`src/rtl/uba_intr_arb.sv`:
```
// UBA interrupt request mapper and WRU arbiter: routes device BR lines onto PI
// levels and answers CPU who-are-you cycles with a one-hot device/BR grant.
module uba_intr_arb #(
  parameter int NDEV    = 5,
  parameter int HOLDOFF = 4
) (
  input  logic              clk,
  input  logic              rst,
  input  logic [2:0]        statPIH,
  input  logic [2:0]        statPIL,
  input  logic [4*NDEV-1:0] devINTR,
  input  logic              wruREAD,
  input  logic [2:0]        wruPI,
  output logic [6:0]        busINTR,
  output logic [4*NDEV-1:0] devACK,
  output logic              wruVALID,
  output logic              wruNONE,
  output logic [3:0]        wruDEV,
  output logic [1:0]        wruBR
);

  localparam int NB = 4 * NDEV;

  if (NDEV < 1 || NDEV > 16) begin : g_bad_ndev
    $error("uba_intr_arb: NDEV must be in 1..16");
  end
  if (HOLDOFF < 0 || HOLDOFF > 15) begin : g_bad_holdoff
    $error("uba_intr_arb: HOLDOFF must be in 0..15");
  end

  typedef enum logic [1:0] {IDLE, ARB, ACK, HOLD} state_t;

  state_t          state_reg, state_next;
  logic [3:0]      cnt_reg, cnt_next;
  logic [NB-1:0]   snap_reg;
  logic [2:0]      pi_reg;
  logic [NB-1:0]   win_reg;
  logic            win_found_reg;
  logic [3:0]      win_dev_reg;
  logic [1:0]      win_br_reg;

  logic [NB-1:0]   mask;
  logic [NB-1:0]   eff;
  logic [NDEV-1:0] hi_vec;
  logic [NDEV-1:0] lo_vec;
  logic [6:0]      bus_next;

  logic            arb_found;
  logic [3:0]      arb_dev;
  logic [1:0]      arb_br;
  logic [NB-1:0]   arb_onehot;

  // Only the granted device/BR is blocked, and only while holding off.
  assign mask = (state_reg == HOLD) ? win_reg : '0;
  assign eff  = devINTR & ~mask;

  for (genvar gi = 0; gi < NDEV; gi++) begin : g_dev
    assign hi_vec[gi] = eff[4*gi+3] | eff[4*gi+2];
    assign lo_vec[gi] = eff[4*gi+1] | eff[4*gi+0];
  end

  // bit 6 is PI1, bit 0 is PI7; level 0 means the group is disabled
  always_comb begin
    bus_next = '0;
    if (statPIH != 3'd0 && |hi_vec) bus_next[3'd7 - statPIH] = 1'b1;
    if (statPIL != 3'd0 && |lo_vec) bus_next[3'd7 - statPIL] = 1'b1;
  end

  // Highest BR wins; within a BR the lowest device index wins.
  always_comb begin
    arb_found  = 1'b0;
    arb_dev    = '0;
    arb_br     = '0;
    arb_onehot = '0;
    if (pi_reg != 3'd0) begin
      for (int b = 3; b >= 0; b--) begin
        for (int d = 0; d < NDEV; d++) begin
          if (!arb_found && snap_reg[4*d+b] &&
              (((b >= 2) ? statPIH : statPIL) == pi_reg)) begin
            arb_found           = 1'b1;
            arb_dev             = 4'(d);
            arb_br              = 2'(b);
            arb_onehot[4*d+b]   = 1'b1;
          end
        end
      end
    end
  end

  always_comb begin
    state_next = state_reg;
    cnt_next   = cnt_reg;
    case (state_reg)
      IDLE: if (wruREAD) state_next = ARB;
      ARB:  state_next = ACK;
      ACK: begin
        if (win_found_reg && HOLDOFF != 0) begin
          state_next = HOLD;
          cnt_next   = 4'(HOLDOFF);
        end else begin
          state_next = IDLE;
        end
      end
      HOLD: begin
        if (cnt_reg <= 4'd1) state_next = IDLE;
        else                 cnt_next   = cnt_reg - 4'd1;
      end
      default: state_next = IDLE;
    endcase
  end

  always_ff @(posedge clk) begin
    if (rst) begin
      state_reg <= IDLE;
      cnt_reg   <= '0;
    end else begin
      state_reg <= state_next;
      cnt_reg   <= cnt_next;
    end
  end

  always_ff @(posedge clk) begin
    if (rst) begin
      snap_reg      <= '0;
      pi_reg        <= '0;
      win_reg       <= '0;
      win_found_reg <= 1'b0;
      win_dev_reg   <= '0;
      win_br_reg    <= '0;
      busINTR       <= '0;
      devACK        <= '0;
      wruVALID      <= 1'b0;
      wruNONE       <= 1'b0;
      wruDEV        <= '0;
      wruBR         <= '0;
    end else begin
      busINTR  <= bus_next;
      devACK   <= '0;
      wruVALID <= 1'b0;
      wruNONE  <= 1'b0;
      wruDEV   <= '0;
      wruBR    <= '0;
      if (state_reg == IDLE && wruREAD) begin
        snap_reg <= eff;
        pi_reg   <= wruPI;
      end
      if (state_reg == ARB) begin
        win_reg       <= arb_onehot;
        win_found_reg <= arb_found;
        win_dev_reg   <= arb_dev;
        win_br_reg    <= arb_br;
      end
      if (state_reg == ACK) begin
        wruVALID <= 1'b1;
        wruNONE  <= ~win_found_reg;
        if (win_found_reg) begin
          devACK <= win_reg;
          wruDEV <= win_dev_reg;
          wruBR  <= win_br_reg;
        end
      end
    end
  end

endmodule
```
`config.mk`:
```
export PLATFORM = ihp-sg13g2
export DESIGN_NAME = uba_intr_arb
export DESIGN_NICKNAME = d
export VERILOG_FILES = /design/src/rtl/uba_intr_arb.sv
export SDC_FILE = /design/constraint.sdc
export NUM_CORES = 1
export LEC_CHECK = 0
export BUFFER_PORTS_ARGS = -buffer_cell sg13g2_buf_2
export CORE_MARGIN = 24
export CORE_UTILIZATION = 50
export CTS_CLUSTER_SIZE = 4
export DETAILED_ROUTE_END_ITERATION = 10
export PLACE_DENSITY = 0.73
export SLEW_MARGIN = 25
export SYNTH_ARGS = -nofsm -noshare
export SYNTH_HDL_FRONTEND = slang
export SYNTH_SLANG_ARGS = --single-unit
```
`constraint.sdc`:
```
create_clock -name clk -period 1.7 [get_ports clk]
set_input_delay 0.34 -clock clk [delete_from_list [all_inputs] [get_ports clk]]
set_output_delay 0.34 -clock clk [all_outputs]
set_load 0.05 [all_outputs]
```
==> flow_metrics.py, run 1 <==
metrics = {
    "finish": {
        "drive_gt1_frac": 0.1308,
        "stdcell_area_um2": 9268,
        "fillers": 768,
        "final_nets": 669,
        "antenna_cells": 0,
        "syn_to_final_growth_pct": 22.70,
    },
    "floorplanning": {
        "io_pins": 67,
        "die_x_um": 170.9,
        "die_h_um": 170.9,
        "initial_core_util": 0.5246,
        "core_um2": 14400,
        "dieArea_um2": 29210,
        "tapCellCount": 0,
        "num_rows": 31,
    },
    "sta": {
        "finClkSkew_ps": 2.890,
        "slew_headroom": 0.8262,
        "final_hold_viol_count": 0,
        "slew_violations": 0,
        "finalSetupTns_ps": 0,
        "setup_viol": 0,
        "drv_fanout": 1,
        "max_freq_ghz": 0.7361,
        "post-route-period-util": 0.7991,
        "fin_crit_ps": 1358,
        "rsz0062_at_grt": "false",
        "worstMarginPinSlew_ps": 435.7,
    },
    "global_routing": {
        "grt_max_degree": 17,
        "antenna_found_initial": 0,
        "grt_usage": 0.06601,
        "grt_pass1_wl_mm": 21.95,
        "grt_pass1_vias": 3519,
        "gr-total-overflow": 0,
    },
    "clocking": {
        "clock-sinks": 89,
        "clk_path_buf_depth": 2,
        "cts_htree_levels": 4,
        "cts_hold_buffers": 0,
        "postCtsSetupBuffers": 0,
        "cts_tree": "done",
        "clkTransAtPathRegs_ps": 30,
        "clockRootBuffer": "buf_4",
        "cts_resized": 0,
        "cts_buffers": 17,
        "clkLatencyLatePin_ps": 330,
    },
    "yosys": {
        "yosysUniqueCellTypes": 26,
        "synth_top_cell_by_area": "dfrbpq_1",
        "synth_ff_type": "dfrbpq_1",
        "synth_top_area_share": 0.5772,
        "synthTopCellsByArea": "dfrbpq_1 58%, nand2_1 8.1%, a21oi_1 5.9%, and2_1 4.0%, o21ai_1 3.4%",
        "synthCells": 457,
        "synth_commonest_cells": "89 x dfrbpq_1, 84 x nand2_1, 49 x a21oi_1",
        "avgSynthCellArea_um2": 16.53,
        "ys_warn_count": 1,
        "ys_ff_latch": 89,
        "seq_area_frac_synth": 0.5772,
        "synth_area_um2": 7553,
        "synth.most_common_cell": "dfrbpq_1",
    },
    "placed_design": {
        "place.gp.congestion": 0.5016,
        "hpwl_mm": 11.06,
        "placed_cell_area_um2": 8838,
        "numPortBuffers": 65,
    },
    "setup_path": {
        "regToRegStartpoint": "pi_reg[0]",
        "reg2reg_slack_ps": 340,
        "critPathRequiredTime_ps": 1900,
        "path_class": "flip-flop to flip-flop",
        "start_kind": "flip-flop",
        "crit_fanout": 6,
        "end_kind": "flip-flop",
        "ff2ff_path_depth": 5,
        "arrival_ps": 1560,
        "reg2reg_to": "win_reg[19]",
    },
    "power": {
        "ir_worst_vdd_uv": 11520,
        "leakage_nw": 355.9,
        "p_per_area_nw_per_um2": 480.8,
    },
    "worst_hold_path": {
        "holdPathEnd": "pi_reg[0]",
        "hold_depth": 3,
        "hp-class": "input pin to flip-flop",
        "worstHoldStart": "wruPI[0]",
    },
    "routing": {
        "dr.pass1.iters": 5,
        "drt-total-wl_mm": 13.82,
        "drc": 0,
        "drtIter0Drc": 209,
        "drtAntennaViolNets": 0,
        "vias": 3506,
        "via_per_inst": 5.461,
        "wire_per_inst_um": 21.53,
    },
    "run_status": {
        "violations": "max-fanout violations",
        "status": "complete, but fails checks",
    },
    "run": {
        "maxCapViolCount": 0,
    },
}
-- power breakdown --
part,switching [mW],internal (mW)
registers,0.0316,2.89
logic,0.190,0.103
clock network,0.517,0.721
total,0.739,3.72
-- per-stage QoR --
| stage | power (mW) | hold slack, ps | util | std cells | worst slack [ps] |
|---|---|---|---|---|---|
| floorplan | 3.143 | 249.5 | - | 545 | 500.0 |
| global placement | 3.236 | 271.0 | 0.6133 | 617 | 269.9 |
| detailed placement | 3.242 | 271.1 | 0.6138 | 618 | 238.7 |
| CTS | 4.489 | 163.4 | 0.6436 | 642 | 354.7 |
| global route | 4.612 | 152.3 | 0.6436 | 642 | 200.7 |
| finish | 4.456 | 182.7 | 0.6436 | 642 | 341.5 |
-- cell type report --
cell class	count	area (µm²)	area share
Timing Repair Buffer	92	785.6	0.08477
Clock inverter	7	38.10	0.004111
Inverter	18	97.98	0.01057
Sequential cell	89	4360	0.4704
Multi-Input combinational cell	329	2941	0.3173
Tie cell	90	653.2	0.07048
Clock buffer	17	391.9	0.04229
-- worst max path at each step --
| stage | startpoint | end | slack (ps) | cells past startpoint |
|---|---|---|---|---|
| global placement | statPIH[0] | win_reg[19] | 270 | 6 |
| CTS | snap_reg[3] | win_reg[16] | 350 | 5 |
| global route | pi_reg[0] | win_reg[19] | 200 | 5 |
| finish | pi_reg[0] | win_reg[19] | 340 | 5 |
| detailed placement | statPIH[0] | win_reg[19] | 240 | 6 |
| floorplan | rst | devACK[0] | 500 | 7 |
-- logic make-up (layout without fill, tap and decap cells) --
family                    count (synthesis)  after routing  synth area share
and+or+nand+nor                         234            234            0.2652
AOI/OAI and AO/OA                        88             88            0.1107
DFF                                      89             89            0.5772
buffers and inverters                    37            134           0.03147
other                                     2             90          0.001922
xor gates and xnor gates                  7              7           0.01345
-- cells in the final DEF (no fill, tap or decap) --
master	count
a21oi_1	49
a21oi_2	1
a221oi_1	4
a22oi_1	6
and2_1	33
and3_1	3
buf_1	27
buf_2	65
buf_4	1
buf_8	16
dfrbpq_1	89
inv_1	25
nand2_1	84
nand2b_1	5
nand3_1	19
nand3b_1	2
nand4_1	7
nor2_1	28
nor2b_1	27
nor3_1	6
nor4_1	10
nor4_2	1
o21ai_1	28
or2_1	5
or4_1	4
tiehi	89
tielo	1
xnor2_1	7
-- routing by layer --
metal   up-vias  share of wire  GRT usage  wire (µm)
Metal1     1885              -          -          -
Metal2     1530           0.50     0.1610       6905
Metal3       86           0.47     0.1087       6456
Metal4        5          0.030          0        412
Metal5        -         0.0033          0         46
-- worst max-delay path: stages, from the launching register on --
cell and delay, ps:
dfrbpq_1 260, xnor2_1 140, nand2_1 140, nor4_1 400, nand4_1 200, a21oi_1 90
Power figures use the tool's default switching activity.
==> run 2: changes to the inputs <==
clock period = 1.4 ns   (was 1.7 ns; I/O delays follow)
==> flow_metrics.py, run 2 (synthesis gave the netlist of run 1 again) <==
metrics = {
    "floorplanning": {
        "die_h_um": 170.9,
        "io_pins": 67,
        "dieArea_um2": 29210,
        "tapCellCount": 0,
        "core_um2": 14400,
        "initial_core_util": 0.5246,
        "num_rows": 31,
        "die_x_um": 170.9,
    },
    "sta": {
        "max_freq_ghz": 0.7687,
        "finalSetupTns_ps": 0,
        "final_hold_viol_count": 0,
        "slew_violations": 0,
        "worstMarginPinSlew_ps": 334.5,
        "rsz0062_at_grt": "false",
        "setup_viol": 0,
        "post-route-period-util": 0.9292,
        "drv_fanout": 1,
        "slew_headroom": 0.8666,
        "finClkSkew_ps": 4.233,
        "fin_crit_ps": 1301,
    },
    "routing": {
        "vias": 3524,
        "dr_wl_metal3_mm": 6.524,
        "dr.pass1.iters": 4,
        "drc": 0,
        "drtAntennaViolNets": 0,
        "drtIter0Drc": 168,
        "wire_per_inst_um": 22.08,
        "route.metal4.wl_um": 305,
        "via_per_inst": 5.422,
        "drt-total-wl_mm": 14.35,
        "metal2_length_mm": 7.519,
    },
    "global_routing": {
        "gr-total-overflow": 0,
        "grt_usage": 0.06890,
        "grt_pass1_wl_mm": 22.79,
        "grt_max_degree": 17,
        "antenna_found_initial": 0,
        "grt_pass1_vias": 3586,
    },
    "setup_path": {
        "start_kind": "flip-flop",
        "critPathRequiredTime_ps": 1610,
        "end_kind": "flip-flop",
        "slowest_stage": "nor4_2",
        "path_class": "flip-flop to flip-flop",
        "critPathTopFamily": "simple AND/OR/NAND/NOR gates",
        "crit_fanout": 6,
        "critPathBufInv": 2,
        "crit_path_cell_trace": "nor4_2 -> nand4_1 -> buf_2 -> a221oi_1 -> buf_1 -> o21ai_1 -> a21oi_1",
        "reg2reg_slack_ps": 100,
        "critPathMaxStageDelay_ps": 240,
        "arrival_ps": 1510,
    },
    "finish": {
        "final_cell_mix": "89 x dfrbpq_1, 89 x tiehi, 84 x nand2_1",
        "syn_to_final_growth_pct": 23.49,
        "final_nets": 677,
        "drive_gt1_frac": 0.1308,
        "antenna_cells": 0,
        "final_cells": 650,
        "stdcell_area_um2": 9328,
        "fillers": 776,
    },
    "clocking": {
        "clkLatencyLatePin_ps": 330,
        "cts_buffers": 17,
        "cts_tree": "done",
        "cts_resized": 0,
        "cts_hold_buffers": 0,
        "clockRootBuffer": "buf_4",
        "postCtsSetupBuffers": 0,
        "clkTransAtPathRegs_ps": 40,
        "clock-sinks": 89,
        "clk_path_buf_depth": 2,
        "cts_htree_levels": 4,
    },
    "power": {
        "power_mw": 5.445,
        "ir_worst_vdd_uv": 17740,
        "leakage_nw": 351.7,
        "p_per_area_nw_per_um2": 583.7,
    },
    "run_status": {
        "status": "complete, but fails checks",
        "violations": "max-fanout violations",
    },
    "placed_design": {
        "dp.cells": 624,
        "placed_cell_area_um2": 8881,
        "hpwl_mm": 11.59,
        "numPortBuffers": 65,
        "place.gp.congestion": 0.4944,
    },
    "worst_hold_path": {
        "hp-class": "input pin to flip-flop",
    },
    "run": {
        "maxCapViolCount": 0,
    },
}
## run 2: cell count changes in the layout (fill, tap and decap cells not counted)
cell   delta
buf_1     +7
buf_2     +1
## run 2: layout make-up
class                      instances  area (µm²)  area share
clock buffer                      17       391.9     0.04202
clock inverter                     7       38.10    0.004085
inverter                          18       97.98     0.01050
multi-input combinational        329        2941      0.3153
sequential                        89        4360      0.4674
tie                               90       653.2     0.07003
timing repair buffer             100       845.5     0.09064
## run 2: final timing paths
| path | from | end | depth (start not counted) |
|---|---|---|---|
| setup reg to reg | snap_reg[2] | win_dev_reg[2] | 7 |
| hold / removal | wruPI[0] | pi_reg[0] | 3 |
| hold reg to reg | win_br_reg[0] | wruBR[0] | 1 |
| setup / recovery | snap_reg[2] | win_dev_reg[2] | 7 |
## run 2: stage by stage
| step | hold slack, ps | util | setup slack, ps |
|---|---|---|---|
| after floorplan | 249.5 | - | 249.7 |
| after global placement | 269.4 | 0.6168 | 113.5 |
| after detailed placement | 272.5 | 0.6168 | 65.87 |
| after CTS | 105.7 | 0.6467 | 45.75 |
| after global routing | 107.2 | 0.6478 | 23.81 |
| final | 116.7 | 0.6478 | 99.18 |
## run 2: where the power goes
group	switching (mW)	internal, mW
registers	0.0389	3.51
logic	0.236	0.131
clock network	0.650	0.876
total	0.924	4.52
## run 2: worst register-to-register path: cells and delay by family, from the launching register on
family	cells	stage delay [ps]
buffers and inverters	2	240
AND/OR/NAND/NOR	2	370
AO/OA/AOI/OAI	3	340
flip-flops	1	220
## run 2: layer usage
metal	vias up	GRT usage	share of wire
Metal3	64	0.1111	0.45
Metal4	0	0	0.021
Metal1	1909	-	-
Metal5	-	0	0
Metal2	1551	0.1710	0.52
==> run 3: changes to the inputs <==
CELL_PAD_IN_SITES_DETAIL_PLACEMENT = 0   (was unset)
CELL_PAD_IN_SITES_GLOBAL_PLACEMENT = 1   (was unset)
CORE_UTILIZATION = 45   (was 50)
CTS_CLUSTER_SIZE = 8   (was 4)
PLACE_DENSITY = unset   (was 0.73)
PLACE_DENSITY_LB_ADDON = 0.1   (was unset)
SKIP_LAST_GASP = 1   (was unset)
==> flow_metrics.py, run 3 (synthesis gave the netlist of run 1 again) <==
metrics = {
    "setup_path": {
        "arrival_ps": 1500,
        "critPathRequiredTime_ps": 1590,
        "start_kind": "flip-flop",
        "path_class": "flip-flop to flip-flop",
        "end_kind": "flip-flop",
        "crit_fanout": 4,
    },
    "routing": {
        "drc": 0,
        "drtAntennaViolNets": 0,
        "dr.pass1.iters": 4,
        "vias": 3507,
        "drt-total-wl_mm": 14.90,
        "wire_per_inst_um": 22.79,
        "drtIter0Drc": 196,
        "via_per_inst": 5.362,
    },
    "power": {
        "ir_worst_vdd_uv": 6367,
        "power_mw": 5.452,
        "leakage_nw": 460.7,
        "p_per_area_nw_per_um2": 579.3,
    },
    "worst_hold_path": {
        "hp-class": "input pin to flip-flop",
    },
    "global_routing": {
        "grt_max_degree": 17,
        "antenna_found_initial": 0,
        "grt_pass1_wl_mm": 23.65,
        "grt_pass1_vias": 3693,
        "gr-total-overflow": 0,
        "grt_usage": 0.06647,
    },
    "sta": {
        "rsz0062_at_grt": "false",
        "finClkSkew_ps": 6.864,
        "setup_viol": 0,
        "max_freq_ghz": 0.7629,
        "final_hold_viol_count": 0,
        "slew_headroom": 0.8753,
        "worstMarginPinSlew_ps": 312.8,
        "fin_ws_ps": 89.28,
        "fin_crit_ps": 1311,
        "drv_fanout": 1,
        "post-route-period-util": 0.9362,
        "slew_violations": 0,
    },
    "run": {
        "maxCapViolCount": 0,
    },
    "clocking": {
        "clk_path_buf_depth": 2,
        "clkTransAtPathRegs_ps": 40,
        "clkLatencyLatePin_ps": 330,
        "cts_htree_levels": 4,
        "cts_tree": "done",
        "clock-sinks": 89,
        "cts_buffers": 17,
        "clockRootBuffer": "buf_4",
    },
    "finish": {
        "final_nets": 681,
        "final_cell_mix": "89 x tiehi, 86 x dfrbpq_1, 83 x nand2_1",
        "drive_gt1_frac": 0.1422,
        "syn_to_final_growth_pct": 24.60,
        "antenna_cells": 0,
        "final_common_cell": "tiehi",
    },
    "placed_design": {
        "numPortBuffers": 65,
        "dp_slack_ps": -20.02,
        "place.gp.congestion": 0.5087,
        "hpwl_mm": 11.90,
    },
    "floorplanning": {
        "die_x_um": 177.6,
        "initial_core_util": 0.4690,
        "core_um2": 16110,
        "die_h_um": 177.6,
        "io_pins": 67,
        "tapCellCount": 0,
        "num_rows": 33,
        "dieArea_um2": 31530,
    },
    "run_status": {
        "status": "complete, but fails checks",
        "violations": "max-fanout violations",
    },
}
run 3: cell type report:
type	instances	area, µm²
Tie cell	90	653.2
Timing Repair Buffer	104	909.0
Multi-Input combinational cell	329	2956
Inverter	18	97.98
Clock inverter	7	38.10
Sequential cell	89	4365
Clock buffer	17	391.9
Fill cell	884	6695
run 3: power breakdown:
group	internal, mW	total [mW]	switching [mW]
Sequential	3.51	3.55	0.0388
Combinational	0.137	0.376	0.239
Clock	0.876	1.52	0.646
run 3: path summary, 6_finish.rpt:
| path | from | endpoint | slack (ps) | cells past startpoint |
|---|---|---|---|---|
| setup / recovery | snap_reg[14] | win_reg[17] | 90 | 6 |
| hold / removal | wruPI[0] | pi_reg[0] | 120 | 3 |
| setup reg to reg | snap_reg[14] | win_reg[17] | 90 | 6 |
| hold reg to reg | win_dev_reg[1] | wruDEV[1] | 270 | 1 |
run 3: through the flow:
stage | setup TNS [ps] | std cells | cell area (µm²) | util | hold WS [ps]
finish | 0 | 654 | 9411 | 0.5843 | 119.1
global route | 0 | 654 | 9411 | 0.5843 | 95.44
CTS | 0 | 651 | 9370 | 0.5817 | 109.1
floorplan | 0 | 545 | 8192 | - | 249.5
global placement | 0 | 626 | 8932 | 0.5546 | 269.4
detailed placement | -20.02 | 626 | 8932 | 0.5546 | 270.7
run 3: critical path: stages (launching register included):
cell	delay (ps)
dfrbpq_2	200
nor4_2	210
nand4_1	180
buf_1	120
a221oi_1	220
nand3_1	130
a21oi_1	110
run 3: timing repair:
item | CTS | global route
hold buffers | 0 | 0
pin swaps | 1 | 4
setup buffers | 1 | 3
gates resized for setup | 0 | 5
endpoints found under the setup margin | 2 | 11
run 3: metal layers:
| layer | wire length, µm | track usage | vias up |
|---|---|---|---|
| Metal4 | 153 | 0 | 2 |
| Metal2 | 7750 | 0.1599 | 1549 |
| Metal1 | - | - | 1907 |
| Metal5 | 7 | 0 | - |
| Metal3 | 6993 | 0.1111 | 49 |
